$ cat src/rtl/seq_restoring_divider_pkg.sv
// Shared definitions for the sequential restoring divider:
// FSM state encodings and the default operand width.
package seq_div_pkg;

    localparam int DIV_WIDTH = 8;

    typedef enum logic [1:0] {
        ST_IDLE = 2'd0,
        ST_RUN  = 2'd1,
        ST_DONE = 2'd2
    } div_state_t;

endpackage

$ cat src/rtl/seq_restoring_divider_if.sv
// Handshake/operand bundle for seq_restoring_divider.
// master = requester (drives operands/start), slave = divider.
// Optional macro SEQ_DIV_DZ_EN adds the dz_err divide-by-zero flag.
interface seq_restoring_divider_if #(
    parameter int WIDTH = seq_div_pkg::DIV_WIDTH
);

    logic             enable;
    logic             start;
    logic [WIDTH-1:0] dividend;
    logic [WIDTH-1:0] divisor;
    logic             busy;
    logic             done;
    logic [WIDTH-1:0] quotient;
    logic [WIDTH-1:0] remainder;
`ifdef SEQ_DIV_DZ_EN
    logic             dz_err;

    modport master (
        output enable, start, dividend, divisor,
        input  busy, done, quotient, remainder, dz_err
    );

    modport slave (
        input  enable, start, dividend, divisor,
        output busy, done, quotient, remainder, dz_err
    );
`else
    modport master (
        output enable, start, dividend, divisor,
        input  busy, done, quotient, remainder
    );

    modport slave (
        input  enable, start, dividend, divisor,
        output busy, done, quotient, remainder
    );
`endif

endinterface

$ cat src/rtl/seq_restoring_divider_div_step.sv
// One combinational restoring-division step, MSB first.
// The shifted partial remainder is compared at WIDTH+1 bits; the stored
// remainder always fits in WIDTH bits because it stays below the divisor.
module div_step #(
    parameter int WIDTH = seq_div_pkg::DIV_WIDTH
) (
    input  logic [WIDTH-1:0] p,
    input  logic [WIDTH-1:0] q,
    input  logic [WIDTH-1:0] d,
    output logic [WIDTH-1:0] p_next,
    output logic [WIDTH-1:0] q_next
);

    logic [WIDTH:0] p_sh;
    logic           ge;

    assign p_sh = {p, q[WIDTH-1]};
    assign ge   = (p_sh >= {1'b0, d});

    // shift in the next dividend bit, subtract when the divisor fits
    always_comb begin
        p_next = p_sh[WIDTH-1:0];
        q_next = {q[WIDTH-2:0], 1'b0};
        if (ge) begin
            p_next = p_sh[WIDTH-1:0] - d;
            q_next = {q[WIDTH-2:0], 1'b1};
        end
    end

endmodule

$ cat src/rtl/seq_restoring_divider.sv
// Iterative unsigned restoring divider, one quotient bit per clock.
// Start/busy/done handshake; enable low forces all outputs to 0 and aborts
// a running division.
// Optional macro SEQ_DIV_DZ_EN: divide-by-zero shortcut with dz_err flag.
//
// state   | meaning
// ST_IDLE | waiting for start & enable
// ST_RUN  | iterating, cnt counts steps 0..WIDTH-1
// ST_DONE | results valid, done pulse; may accept a new start
module seq_restoring_divider
    import seq_div_pkg::*;
#(
    parameter int WIDTH = DIV_WIDTH
) (
    input  logic                   wb_clk_i,
    input  logic                   wb_rst_i,
    seq_restoring_divider_if.slave bus
);

    localparam int CW = (WIDTH > 2) ? $clog2(WIDTH) : 1;

    div_state_t       state, state_nxt;
    logic [CW-1:0]    cnt;
    logic [WIDTH-1:0] p_reg, q_reg, d_reg;
    logic [WIDTH-1:0] quo_reg, rem_reg;
    logic [WIDTH-1:0] p_nxt, q_nxt;
    logic             accept;
    logic             last_step;
    logic             dz_take;

    div_step #(.WIDTH(WIDTH)) u_step (
        .p      (p_reg),
        .q      (q_reg),
        .d      (d_reg),
        .p_next (p_nxt),
        .q_next (q_nxt)
    );

    assign last_step = (cnt == CW'(WIDTH - 1));

`ifdef SEQ_DIV_DZ_EN
    logic dz_reg;
    assign dz_take    = (bus.divisor == '0);
    assign bus.dz_err = bus.enable & dz_reg;
`else
    assign dz_take    = 1'b0;
`endif

    // state register
    always_ff @(posedge wb_clk_i or posedge wb_rst_i) begin
        if (wb_rst_i)
            state <= ST_IDLE;
        else
            state <= state_nxt;
    end

    // next-state and start acceptance
    always_comb begin
        state_nxt = state;
        accept    = 1'b0;
        case (state)
            ST_IDLE: begin
                if (bus.enable && bus.start) begin
                    accept    = 1'b1;
                    state_nxt = dz_take ? ST_DONE : ST_RUN;
                end
            end
            ST_RUN: begin
                if (!bus.enable)
                    state_nxt = ST_IDLE;
                else if (last_step)
                    state_nxt = ST_DONE;
            end
            ST_DONE: begin
                if (bus.enable && bus.start) begin
                    accept    = 1'b1;
                    state_nxt = dz_take ? ST_DONE : ST_RUN;
                end else begin
                    state_nxt = ST_IDLE;
                end
            end
            default: state_nxt = ST_IDLE;
        endcase
    end

    // operand capture, iteration registers and result registers
    always_ff @(posedge wb_clk_i or posedge wb_rst_i) begin
        if (wb_rst_i) begin
            cnt     <= '0;
            p_reg   <= '0;
            q_reg   <= '0;
            d_reg   <= '0;
            quo_reg <= '0;
            rem_reg <= '0;
`ifdef SEQ_DIV_DZ_EN
            dz_reg  <= 1'b0;
`endif
        end else if (accept) begin
            cnt   <= '0;
            p_reg <= '0;
            q_reg <= bus.dividend;
            d_reg <= bus.divisor;
`ifdef SEQ_DIV_DZ_EN
            dz_reg <= dz_take;
            if (dz_take) begin
                quo_reg <= '1;
                rem_reg <= bus.dividend;
            end
`endif
        end else if (state == ST_RUN) begin
            if (!bus.enable) begin
                cnt     <= '0;
                quo_reg <= '0;
                rem_reg <= '0;
            end else begin
                p_reg <= p_nxt;
                q_reg <= q_nxt;
                cnt   <= cnt + 1'b1;
                if (last_step) begin
                    cnt     <= '0;
                    quo_reg <= q_nxt;
                    rem_reg <= p_nxt;
                end
            end
        end
    end

    assign bus.busy      = bus.enable & (state == ST_RUN);
    assign bus.done      = bus.enable & (state == ST_DONE);
    assign bus.quotient  = bus.enable ? quo_reg : '0;
    assign bus.remainder = bus.enable ? rem_reg : '0;

endmodule

$ cat src/flat_wrapper.sv
// flat-port wrapper written by rule: the top's interface ports become plain ports
module seq_restoring_divider_flat import seq_div_pkg::*;
#(
    parameter int WIDTH = DIV_WIDTH
)
  (wb_clk_i, wb_rst_i, bus_enable, bus_start, bus_dividend, bus_divisor, bus_busy, bus_done, bus_quotient, bus_remainder);
  seq_restoring_divider_if #(.WIDTH(WIDTH)) bus_i ();
  input  logic wb_clk_i;
  input  logic wb_rst_i;
  input wire logic [$bits(bus_i.enable)-1:0] bus_enable;
  input wire logic [$bits(bus_i.start)-1:0] bus_start;
  input wire logic [$bits(bus_i.dividend)-1:0] bus_dividend;
  input wire logic [$bits(bus_i.divisor)-1:0] bus_divisor;
  output wire logic [$bits(bus_i.busy)-1:0] bus_busy;
  output wire logic [$bits(bus_i.done)-1:0] bus_done;
  output wire logic [$bits(bus_i.quotient)-1:0] bus_quotient;
  output wire logic [$bits(bus_i.remainder)-1:0] bus_remainder;
  assign bus_i.enable = bus_enable;
  assign bus_i.start = bus_start;
  assign bus_i.dividend = bus_dividend;
  assign bus_i.divisor = bus_divisor;
  assign bus_busy = bus_i.busy;
  assign bus_done = bus_i.done;
  assign bus_quotient = bus_i.quotient;
  assign bus_remainder = bus_i.remainder;
  seq_restoring_divider #(.WIDTH(WIDTH)) u_core (.wb_clk_i(wb_clk_i), .wb_rst_i(wb_rst_i), .bus(bus_i));
endmodule
$ cat config.mk
export PLATFORM = ihp-sg13g2
export DESIGN_NAME = seq_restoring_divider_flat
export DESIGN_NICKNAME = d
export VERILOG_FILES = /design/src/rtl/seq_restoring_divider_pkg.sv /design/src/rtl/seq_restoring_divider_if.sv /design/src/rtl/seq_restoring_divider_div_step.sv /design/src/rtl/seq_restoring_divider.sv /design/src/flat_wrapper.sv
export SDC_FILE = /design/constraint.sdc
export NUM_CORES = 1
export LEC_CHECK = 0
export ABC_CLOCK_PERIOD_IN_PS = 2200
export BUFFER_PORTS_ARGS = -buffer_cell sg13g2_buf_2
export CAP_MARGIN = 30
export CELL_PAD_IN_SITES_DETAIL_PLACEMENT = 1
export CELL_PAD_IN_SITES_GLOBAL_PLACEMENT = 1
export CORE_AREA = 18 18 99 142
export CTS_CLUSTER_DIAMETER = 100
export DETAILED_ROUTE_END_ITERATION = 12
export DIE_AREA = 0 0 117 160
export PLACE_DENSITY_LB_ADDON = 0.05
export SLEW_MARGIN = 40
export SYNTH_ARGS = -nofsm -noshare
export SYNTH_HDL_FRONTEND = slang
export SYNTH_SLANG_ARGS = --single-unit
$ cat constraint.sdc
create_clock -name wb_clk_i -period 2.2 [get_ports wb_clk_i]
set_input_delay 0.22 -clock wb_clk_i [delete_from_list [all_inputs] [get_ports wb_clk_i]]
set_output_delay 0.22 -clock wb_clk_i [all_outputs]
set_load 0.05 [all_outputs]
==> results of run 1 <==
==> critical path: cells and delay by family (launching register included) <==
kind | cells | cell delay [ns]
compound gates | 1 | 0.10
xor+xnor | 1 | 0.13
buf+inv | 1 | 0.15
flops | 1 | 0.18
simple gates | 5 | 0.92
==> logic make-up (layout without fill, tap and decap cells) <==
group	Yosys count	count (layout)	share of synthesized area [%]
flip-flops	45	45	47.2
multiplexers	8	8	3.11
AND/OR/NAND/NOR	132	132	25.6
buffers and inverters	34	93	4.66
AO/OA/AOI/OAI	77	77	16.7
XOR/XNOR	9	9	2.80
==> where the power goes <==
group / total (W) / internal (W) / switching [W]
Clock: 0.000345 / 0.000155 / 0.000190
Combinational: 0.000599 / 0.000251 / 0.000348
Sequential: 0.00136 / 0.00127 / 0.0000946
Total: 0.00230 / 0.00167 / 0.000633
==> stage by stage <==
step | util (%) | instance area (um2)
3_5_place_dp | 52.0 | 5070
3_3_place_gp | 52.0 | 5070
4_1_cts | 53.5 | 5220
6_report | 53.5 | 5220
2_1_floorplan | - | 4670
5_1_grt | 53.5 | 5220
==> area by class of cell <==
cell class / instances / area (um2)
Clock inverter: 3 / 16.3
Inverter: 20 / 109
Multi-Input combinational cell: 226 / 2250
Sequential cell: 45 / 2200
Clock buffer: 9 / 131
Timing Repair Buffer: 61 / 510
Fill cell: 703 / 4540
==> worst max-delay path by stage <==
stage	endpoint	slack [ns]
after floorplan	u_core.rem_reg[3]	0.87
after global placement	u_core.p_reg[5]	0.63
after detailed placement	u_core.p_reg[0]	0.57
after CTS	u_core.rem_reg[0]	0.57
after global routing	u_core.rem_reg[5]	0.44
final	u_core.rem_reg[0]	0.56
==> synth_stat cells (2+ instances only) <==
cell      number
inv_1         20
dfrbpq_1      45
nand2_1       38
nor4_1         7
a22oi_1       15
a21o_1        10
nor3_1         8
a221oi_1       3
nor2b_1        8
and2_1        22
nand2b_1       8
o21ai_1       36
mux2_1         8
nand4_1        4
a21oi_1       13
or2_1          4
and3_1         4
nand3_1        4
buf_1         13
nand3b_1       3
nor2_1        14
or2_2          2
xnor2_1        8
==> per-layer routing <==
layer,share of wire [%],wire (um)
Metal2,61,5760
Metal3,37,3560
Metal4,2.0,191
Metal5,0,0
==> key figures, run 1 <==
Timing
  • Hold Vio Cnt, Final: 0
  • Tightest Pin Transition: 0.348 ns
  • Final Skew: 0.00773 ns
  • Number of setup violations in the final report: 0
  • Final setup margin: 0.565 ns
  • Minimum clock period: 1.64 ns
  • Tcrit/Tclk final: 74.3%
  • RSZ-0062 raised after global routing: no
  • Max-fanout violation count: 0
  • Setup TNS: 0 ns
  • Hold slack: 0.138 ns
  • Fin. max-slew vios: 0
  • Max_slew headroom: 86.1%
  • F_max: 612 MHz

GRT
  • Metal2 GRT Util: 21.9%
  • Antenna violations before repair: 0
  • Total gr overflow: 0
  • Largest net degree at the start of global routing: 9
  • GRT busiest layer: Metal2
  • Metal3 Resource Use GR: 9.64%
  • GR Util Metal4: 0%
  • Aggregate global-route resource usage: 7.48%
  • First-pass GRT wire length: 15.5 mm
  • Vias in the first global route: 2430

Power
  • Max VDD drop: 2.80 mV
  • PwrDens: 442 nW/um2
  • Total design power: 0.00230 W
  • Pleak: 270 nW

Setup path
  • CP max-delay cell: nor4_2
  • Worst EP arrival: 1.74 ns
  • R2R Setup Slk: 0.56 ns
  • Crit path launch: u_core.p_reg[4]
  • Crit Path Category: flop to flop
  • R2r endpoint: u_core.rem_reg[0]
  • Crit-path max FO: 8
  • Crit path largest cell delay: 0.34 ns
  • Data required time at the worst endpoint: 2.31 ns
  • CP Capture Type: flop
  • Worst r2r path cells: 8
  • Type of origin of the critical path: flop
  • Critical R2R Launch: u_core.p_reg[4]
  • CP Cell Sequence: buf_1 -> nand2b_1 -> and3_1 -> or2_1 -> nor4_2 -> nor3_1 -> xnor2_1 -> o21ai_1

Routing
  • Number of remaining DRC errors: 0
  • Total number of vias: 2281
  • ANT nets after route: 0
  • Vias/cell: 6.27
  • DR WL/cell: 26.1 um
  • TritonRoute pass-1 iters: 4
  • Post-Route WL: 9.51 mm
  • Starting DRT DRC Count: 108

Layout
  • Most frequent cells in the layout: dfrbpq_1, nand2_1, buf_2, o21ai_1, buf_1
  • Share of cells above drive strength 1: 14.6%
  • Most common cell after layout, fill and taps aside: dfrbpq_1
  • Final antenna diode count: 0
  • Synthesis-to-layout area growth: 11.7%
  • Finished Layout Cells: 364
  • Fin nets: 383

Clock network
  • CTS resizes: 0
  • Post-CTS Hold Fix Bufs: 0
  • Post-CTS setup buffers: 0
  • CTS root buffer: buf_4
  • Skew-Pair Late Insertion Delay: 0.24 ns
  • CTS max path bufs: 2
  • Worst-path clk slew: 0.05 ns
  • # clock sinks: 45
  • CTS tree: done
  • H-tree depth: 3
  • CTS buffer count: 9

Synth
  • Yosys reg bits: 45
  • Syn. warnings: 1
  • Mapped cell area: 4670 um2
  • Post-synth top area share: 47.2%
  • Post-synth top flop: dfrbpq_1
  • Post-synthesis cell type count: 31
  • Synth Area per Inst: 15.3 um2
  • Post-synthesis sequential area ratio: 47.2%
  • Synth top area cells: dfrbpq_1, o21ai_1, nand2_1
  • Gate Count Post-Synth: 305
  • Cell taking the most area after synthesis: dfrbpq_1
  • Mapped Nets: 325

Floorplan
  • Initial core utilization: 47.9%
  • Die area: 18700 um2
  • Core area: 9750 um2
  • Tap cells: 0
  • Die Y: 160 um
  • # IOs: 38
  • Row cnt: 32
  • Die Span X: 117 um

Hold path
  • WHS Path Cells: 3
  • Hold_sp: bus_divisor[6]
  • Hold EP: u_core.d_reg[6]
  • Hold Crit Class: input pin to flop

Placed design
  • IO Port Bufs: 37
  • HPWL Detailed: 7.54 mm
  • Place WS: 0.569 ns
  • GPL Wtd Cong: 0.463
  • Placed cells: 352

Run
  • Number of max-cap violations: 0

Run status
  • Status: completed
(Power assumes the default switching activity.)
==> run 2: changes to the inputs <==
- ABC_AREA: not set -> 1
- ABC_CLOCK_PERIOD_IN_PS: 2200 -> 1600
- CORE_AREA: 18 18 99 142 -> 18 18 100 143
- DIE_AREA: 0 0 117 160 -> 0 0 118 161
- clock period: 2.2 -> 1.6 ns (I/O delays scaled with it)
==> key figures, run 2 <==
Synth
  • Cell taking the most area after synthesis: dfrbpq_1
  • Mapped cell area: 4270 um2 (-8.6%)
  • Yosys reg bits: 45 (unchanged)
  • Commonest cells in the synthesized netlist: nand2_1, inv_1, dfrbpq_1, nand3_1, nor2_1
  • Most frequent cell after synthesis: nand2_1
  • Post-synth top flop: dfrbpq_1
  • Synth Area per Inst: 14.6 um2 (-4.8%)
  • Post-synthesis cell type count: 23 (-26%)
  • Post-synth top area share: 51.6% (+4.4 points)
  • Gate Count Post-Synth: 293 (-3.9%)
  • Syn. warnings: 1 (unchanged)
  • Synth top area cells: dfrbpq_1, nand2_1, nand3_1
  • Mapped Nets: 313 (-3.7%)
  • Post-synthesis sequential area ratio: 51.6% (+4.4 points)

GRT
  • GRT busiest layer: Metal2
  • Total gr overflow: 0 (unchanged)
  • GR Util Metal4: 0% (unchanged)
  • First-pass GRT wire length: 13.8 mm (-11%)
  • Vias in the first global route: 2167 (-11%)
  • Largest net degree at the start of global routing: 9 (unchanged)
  • Aggregate global-route resource usage: 6.65% (-0.83 points)
  • Metal2 GRT Util: 19.1% (-2.8 points)
  • Antenna violations before repair: 0 (unchanged)
  • Metal3 Resource Use GR: 8.78% (-0.85 points)

Floorplan
  • Die Span X: 118 um (+0.85%)
  • Tap cells: 0 (unchanged)
  • # IOs: 38 (unchanged)
  • Row cnt: 32 (unchanged)
  • Die area: 19000 um2 (+1.5%)
  • Die Y: 161 um (+0.63%)
  • Initial core utilization: 43.3% (-4.6 points)
  • Core area: 9870 um2 (+1.2%)

Run status
  • Status: completed

Placed design
  • IO Port Bufs: 37 (unchanged)
  • HPWL Detailed: 6.81 mm (-9.6%)
  • GPL Wtd Cong: 0.463 (about the same)
  • Place WS: 0.00964 ns (-0.559 ns)
  • Area post-placement: 4740 um2 (-6.6%)

Timing
  • Fin. max-slew vios: 0 (unchanged)
  • Max_slew headroom: 88.1% (+2.0 points)
  • Tightest Pin Transition: 0.298 ns (-0.0494 ns)
  • F_max: 652 MHz (+6.5%)
  • Number of setup violations in the final report: 0 (unchanged)
  • Final setup margin: 0.0651 ns (-0.500 ns)
  • Tcrit/Tclk final: 95.9% (+22 points)
  • Hold Vio Cnt, Final: 0 (unchanged)
  • Minimum clock period: 1.53 ns (-0.100 ns)
  • Final Skew: 0.00737 ns (-0.000352 ns)
  • Max-fanout violation count: 0 (unchanged)
  • RSZ-0062 raised after global routing: yes

Power
  • PwrDens: 682 nW/um2 (+54%)
  • Pleak: 282 nW (+4.4%)
  • Max VDD drop: 8.99 mV (+220%)

Layout
  • Most frequent cells in the layout: nand2_1, inv_1, dfrbpq_1, buf_2, buf_1
  • Final Cell Area: 5080 um2 (-2.7%)
  • Synthesis-to-layout area growth: 19.0%
  • Share of cells above drive strength 1: 20.6% (+6.1 points)
  • Most common cell after layout, fill and taps aside: nand2_1
  • Fin nets: 397 (+3.7%)
  • Final antenna diode count: 0 (unchanged)
  • Fillers: 742 (+5.5%)

Setup path
  • R2r endpoint: u_core.p_reg[5]
  • Crit Path Category: flop to flop
  • CP max-delay cell: dfrbpq_2
  • CP Capture Type: flop
  • Critical R2R Launch: u_core.d_reg[0]
  • Crit path largest cell delay: 0.21 ns (-0.13 ns)
  • Data required time at the worst endpoint: 1.72 ns (-0.59 ns)
  • R2R Setup Slk: 0.07 ns (-0.50 ns)
  • Worst EP arrival: 1.65 ns (-0.09 ns)
  • Type of origin of the critical path: flop
  • Crit-path max FO: 5 (-3)
  • Worst r2r path cells: 18 (+10)
  • CP Cell Sequence: inv_4 -> nor2_2 -> o21ai_1 -> nand2_1 -> nand2_2 -> nand2_2 -> nand2_2 -> nand2_2 -> nand2_2 -> nand2_2 -> nand3_1 -> nand3_1 -> nand2_2 -> buf_2 -> buf_8 -> nand2_2 -> nand3_1 -> nand2_1
  • Worst path most repeated cell: nand2_2

Clock network
  • # clock sinks: 45 (unchanged)
  • Skew-Pair Late Insertion Delay: 0.24 ns (about the same)
  • CTS tree: done
  • Worst-path clk slew: 0.05 ns (about the same)
  • Post-CTS Hold Fix Bufs: 0 (unchanged)
  • CTS buffer count: 9 (unchanged)
  • H-tree depth: 3 (unchanged)
  • CTS root buffer: buf_4
  • CTS max path bufs: 2 (unchanged)

Hold path
  • WHS Path Cells: 3 (unchanged)
  • Hold Crit Class: input pin to flop
  • Hold_sp: bus_divisor[3]
  • Hold EP: u_core.d_reg[3]

Routing
  • Number of remaining DRC errors: 0 (unchanged)
  • Starting DRT DRC Count: 56 (-48%)
  • Total number of vias: 2016 (-12%)
  • Vias/cell: 5.33 (-15%)
  • Post-Route WL: 8.64 mm (-9.1%)
  • DR WL/cell: 22.9 um (-12%)
  • TritonRoute pass-1 iters: 4 (unchanged)
  • ANT nets after route: 0 (unchanged)

Run
  • Number of max-cap violations: 0 (unchanged)
## run 2: through the flow
| stage | hold WS (ns) | utilization (%) | std cells | total power (W) | TNS (ns) |
|---|---|---|---|---|---|
| after floorplan | 0.265 | - | 293 | 0.00256 | 0 |
| after global placement | 0.281 | 48.0 | 349 | 0.00278 | 0 |
| after detailed placement | 0.285 | 48.0 | 349 | 0.00280 | 0 |
| after CTS | 0.0917 | 49.6 | 363 | 0.00328 | 0 |
| after global routing | 0.0840 | 51.5 | 378 | 0.00366 | -0.742 |
| final | 0.102 | 51.5 | 378 | 0.00346 | 0 |
## run 2: report_power, final
| part | internal (W) | total [W] | switching [W] |
|---|---|---|---|
| Clock | 0.000212 | 0.000470 | 0.000257 |
| Combinational | 0.000478 | 0.00105 | 0.000567 |
| Sequential | 0.00183 | 0.00195 | 0.000113 |
| Total | 0.00252 | 0.00346 | 0.000937 |
## run 2: routing by layer
| metal | vias to the layer above | wire length, um | share of wire, % |
|---|---|---|---|
| Metal2 | 884 | 5350 | 62 |
| Metal5 | - | 0 | 0 |
| Metal1 | 1120 | - | - |
| Metal3 | 12 | 3230 | 37 |
| Metal4 | 0 | 66 | 0.76 |
## run 2: worst max path at each step
stage	from	endpoint	cells past startpoint	slack (ns)
2_1_floorplan	u_core.d_reg[0]	u_core.rem_reg[6]	16	0.28
3_3_place_gp	u_core.d_reg[0]	u_core.p_reg[2]	17	0.09
3_5_place_dp	u_core.q_reg[7]	u_core.p_reg[0]	17	0.01
4_1_cts	u_core.q_reg[7]	u_core.p_reg[0]	17	0.01
5_1_grt	u_core.d_reg[0]	u_core.p_reg[2]	19	-0.08
6_report	u_core.d_reg[0]	u_core.p_reg[5]	18	0.07
## run 2: cell families after synthesis
logic type                after synthesis  synth area share (%)
AOI/OAI and AO/OA                      30                  6.58
xor gates and xnor gates               11                  3.74
buffers and inverters                  57                  8.54
DFF                                    45                  51.6
muxes                                   2                 0.850
and+or+nand+nor                       148                  28.6
## run 2: final cells by class
type / count / area, um2 / share of cell area (%)
timing repair buffer: 81 / 724 / 14.3
multi-input combinational: 191 / 1710 / 33.7
clock inverter: 3 / 16.3 / 0.322
clock buffer: 9 / 131 / 2.57
inverter: 49 / 287 / 5.64
sequential: 45 / 2210 / 43.5
## run 2: worst max-delay path, delay by kind of cell, from the launching register on
kind                   cells  cell delay (ns)
and+or+nand+nor           14             0.90
AOI/OAI and AO/OA          1             0.09
buffers and inverters      3             0.23
DFF                        1             0.21
## run 2: repair_timing
| action | in CTS | in global routing |
|---|---|---|
| hold endpoints to repair | 0 | 0 |
| pin swaps | 0 | 7 |
| setup buffers | 2 | 15 |
| setup endpoints to repair | 1 | 15 |
| gates resized for setup | 0 | 14 |
==> run 3: changes to the inputs <==
- CORE_AREA: 18 18 100 143 -> 18 18 99 142
- CTS_BUF_LIST: not set -> sg13g2_buf_8
- DIE_AREA: 0 0 118 161 -> 0 0 117 160
==> key figures, run 3 (synthesized netlist as in run 2, its figures left out) <==
Clock network
  • Skew-Pair Late Insertion Delay: 0.17 ns (-0.07 ns)
  • # clock sinks: 45 (unchanged)
  • CTS tree: done
  • CTS max path bufs: 2 (unchanged)
  • Worst-path clk slew: 0.03 ns (-0.02 ns)
  • CTS root buffer: buf_8
  • CTS buffer count: 9 (unchanged)
  • H-tree depth: 3 (unchanged)

Placed design
  • HPWL Detailed: 6.55 mm (-3.9%)
  • IO Port Bufs: 37 (unchanged)
  • GPL Wtd Cong: 0.467 (+0.86%)
  • Area post-placement: 4730 um2 (-0.11%)

Power
  • Pleak: 282 nW (about the same)
  • Max VDD drop: 5.50 mV (-39%)
  • Total design power: 0.00359 W (+3.8%)
  • PwrDens: 710 nW/um2 (+4.2%)

Setup path
  • Worst EP arrival: 1.63 ns (-0.02 ns)
  • Crit Path Category: flop to flop
  • CP Capture Type: flop
  • Crit-path max FO: 4 (-1)
  • Type of origin of the critical path: flop
  • Data required time at the worst endpoint: 1.65 ns (-0.07 ns)

Timing
  • Tcrit/Tclk final: 98.7% (+2.8 points)
  • Hold Vio Cnt, Final: 0 (unchanged)
  • Hold slack: 0.168 ns (+0.0658 ns)
  • RSZ-0062 raised after global routing: yes
  • Tightest Pin Transition: 0.285 ns (-0.0130 ns)
  • Max_slew headroom: 88.6% (+0.52 points)
  • F_max: 633 MHz (-2.8%)
  • Max-fanout violation count: 0 (unchanged)
  • Final Skew: 0.00226 ns (-0.00512 ns)
  • Minimum clock period: 1.58 ns (+0.0448 ns)
  • Number of setup violations in the final report: 0 (unchanged)
  • Fin. max-slew vios: 0 (unchanged)

Layout
  • Final antenna diode count: 0 (unchanged)
  • Share of cells above drive strength 1: 20.6% (-0.039 points)
  • Final Cell Area: 5060 um2 (-0.32%)
  • Synthesis-to-layout area growth: 18.6%
  • Most frequent cells in the layout: nand2_1, inv_1, dfrbpq_1, buf_2, nand3_1
  • Fin nets: 388 (-2.3%)
  • Fin util: 51.9% (+0.45 points)
  • Most common cell after layout, fill and taps aside: nand2_1

Routing
  • Post-Route WL: 8.43 mm (-2.5%)
  • Total number of vias: 1987 (-1.4%)
  • ANT nets after route: 0 (unchanged)
  • Top sig layer: Metal4
  • DR WL Metal4: 65 um (-1.5%)
  • Starting DRT DRC Count: 95 (+70%)
  • Number of remaining DRC errors: 0 (unchanged)
  • DRT Metal2 WL: 5.13 mm (-4.1%)
  • DR WL/cell: 22.8 um (about the same)
  • Vias/cell: 5.38 (+0.97%)
  • Wire length on Metal3: 3.24 mm (+0.31%)
  • TritonRoute pass-1 iters: 4 (unchanged)

Hold path
  • Hold Crit Class: input pin to flop

GRT
  • Total gr overflow: 0 (unchanged)
  • Aggregate global-route resource usage: 6.50% (-0.15 points)
  • First-pass GRT wire length: 13.3 mm (-3.6%)
  • Vias in the first global route: 2175 (+0.37%)
  • Antenna violations before repair: 0 (unchanged)
  • Largest net degree at the start of global routing: 9 (unchanged)

Floorplan
  • Core area: 9750 um2 (-1.2%)
  • Row cnt: 32 (unchanged)
  • Initial core utilization: 43.8% (+0.51 points)
  • # IOs: 38 (unchanged)
  • Die area: 18700 um2 (-1.5%)
  • Die Y: 160 um (-0.62%)
  • Die Span X: 117 um (-0.85%)
  • Tap cells: 0 (unchanged)

Run status
  • Status: completed

Run
  • Number of max-cap violations: 0 (unchanged)
-- run 3: changes by cell type in the layout (fill, tap and decap cells not counted) --
cell      before  now
buf_2         39   40
buf_4          9    0
dfrbpq_2       3    2
buf_8          4   11
buf_1         38   30
dfrbpq_1      42   43
-- run 3: timing repair --
| action | CTS | global route |
|---|---|---|
| setup buffers | 0 | 9 |
| hold buffers | 0 | 0 |
| gates resized for setup | 0 | 9 |
| endpoints found under the setup margin | 0 | 13 |
-- run 3: cell type report --
class | count | area, um2
Fill cell | 703 | 4690
Sequential cell | 45 | 2210
Timing Repair Buffer | 72 | 628
Inverter | 49 | 287
Multi-Input combinational cell | 191 | 1710
Clock inverter | 3 | 16.3
Clock buffer | 9 | 212
-- run 3: per-layer routing --
metal / vias to the layer above / GRT usage, %
Metal1: 1098 / -
Metal2: 880 / 18.1
Metal3: 9 / 9.03
Metal4: 0 / 0
Metal5: - / 0
-- run 3: per-stage QoR --
| step | std cells | setup WS, ns | setup TNS [ns] |
|---|---|---|---|
| finish | 369 | 0.0203 | 0 |
| global route | 369 | -0.0870 | -1.07 |
| CTS | 360 | 0.0386 | 0 |
| detailed placement | 348 | 0.0588 | 0 |
| global placement | 348 | 0.0958 | 0 |
| floorplan | 293 | 0.281 | 0 |
-- run 3: critical path, stage by stage, from the launching register on --
cell	delay (ns)
dfrbpq_1	0.18
inv_2	0.05
nor2_2	0.07
o21ai_1	0.10
nand2_1	0.07
nand2_2	0.07
nand2_2	0.04
nand2_2	0.06
nand2_2	0.04
nand2_2	0.06
nand2_2	0.04
nand3_1	0.11
nand3_1	0.09
nand2_2	0.14
buf_2	0.12
buf_2	0.07
nand2_2	0.04
nand3_1	0.07
nand2_1	0.04
-- run 3: worst paths after layout --
check | start | end | slack, ns | cells after the start
setup / recovery | u_core.d_reg[1] | u_core.rem_reg[7] | 0.02 | 18
hold / removal | bus_divisor[1] | u_core.d_reg[1] | 0.17 | 3
setup reg to reg | u_core.d_reg[1] | u_core.rem_reg[7] | 0.02 | 18
hold reg to reg | u_core.cnt[2] | u_core.cnt[2] | 0.29 | 2
max in group asynchronous | wb_rst_i | u_core.quo_reg[1] | 0.93 | 4
min in group asynchronous | wb_rst_i | u_core.d_reg[0] | 0.29 | 2
-- run 3: power breakdown --
| part | internal, W | switching [W] | total (W) |
|---|---|---|---|
| registers | 0.00184 | 0.000118 | 0.00196 |
| clock network | 0.000419 | 0.000287 | 0.000706 |
| logic | 0.000400 | 0.000531 | 0.000931 |
| total | 0.00266 | 0.000936 | 0.00359 |
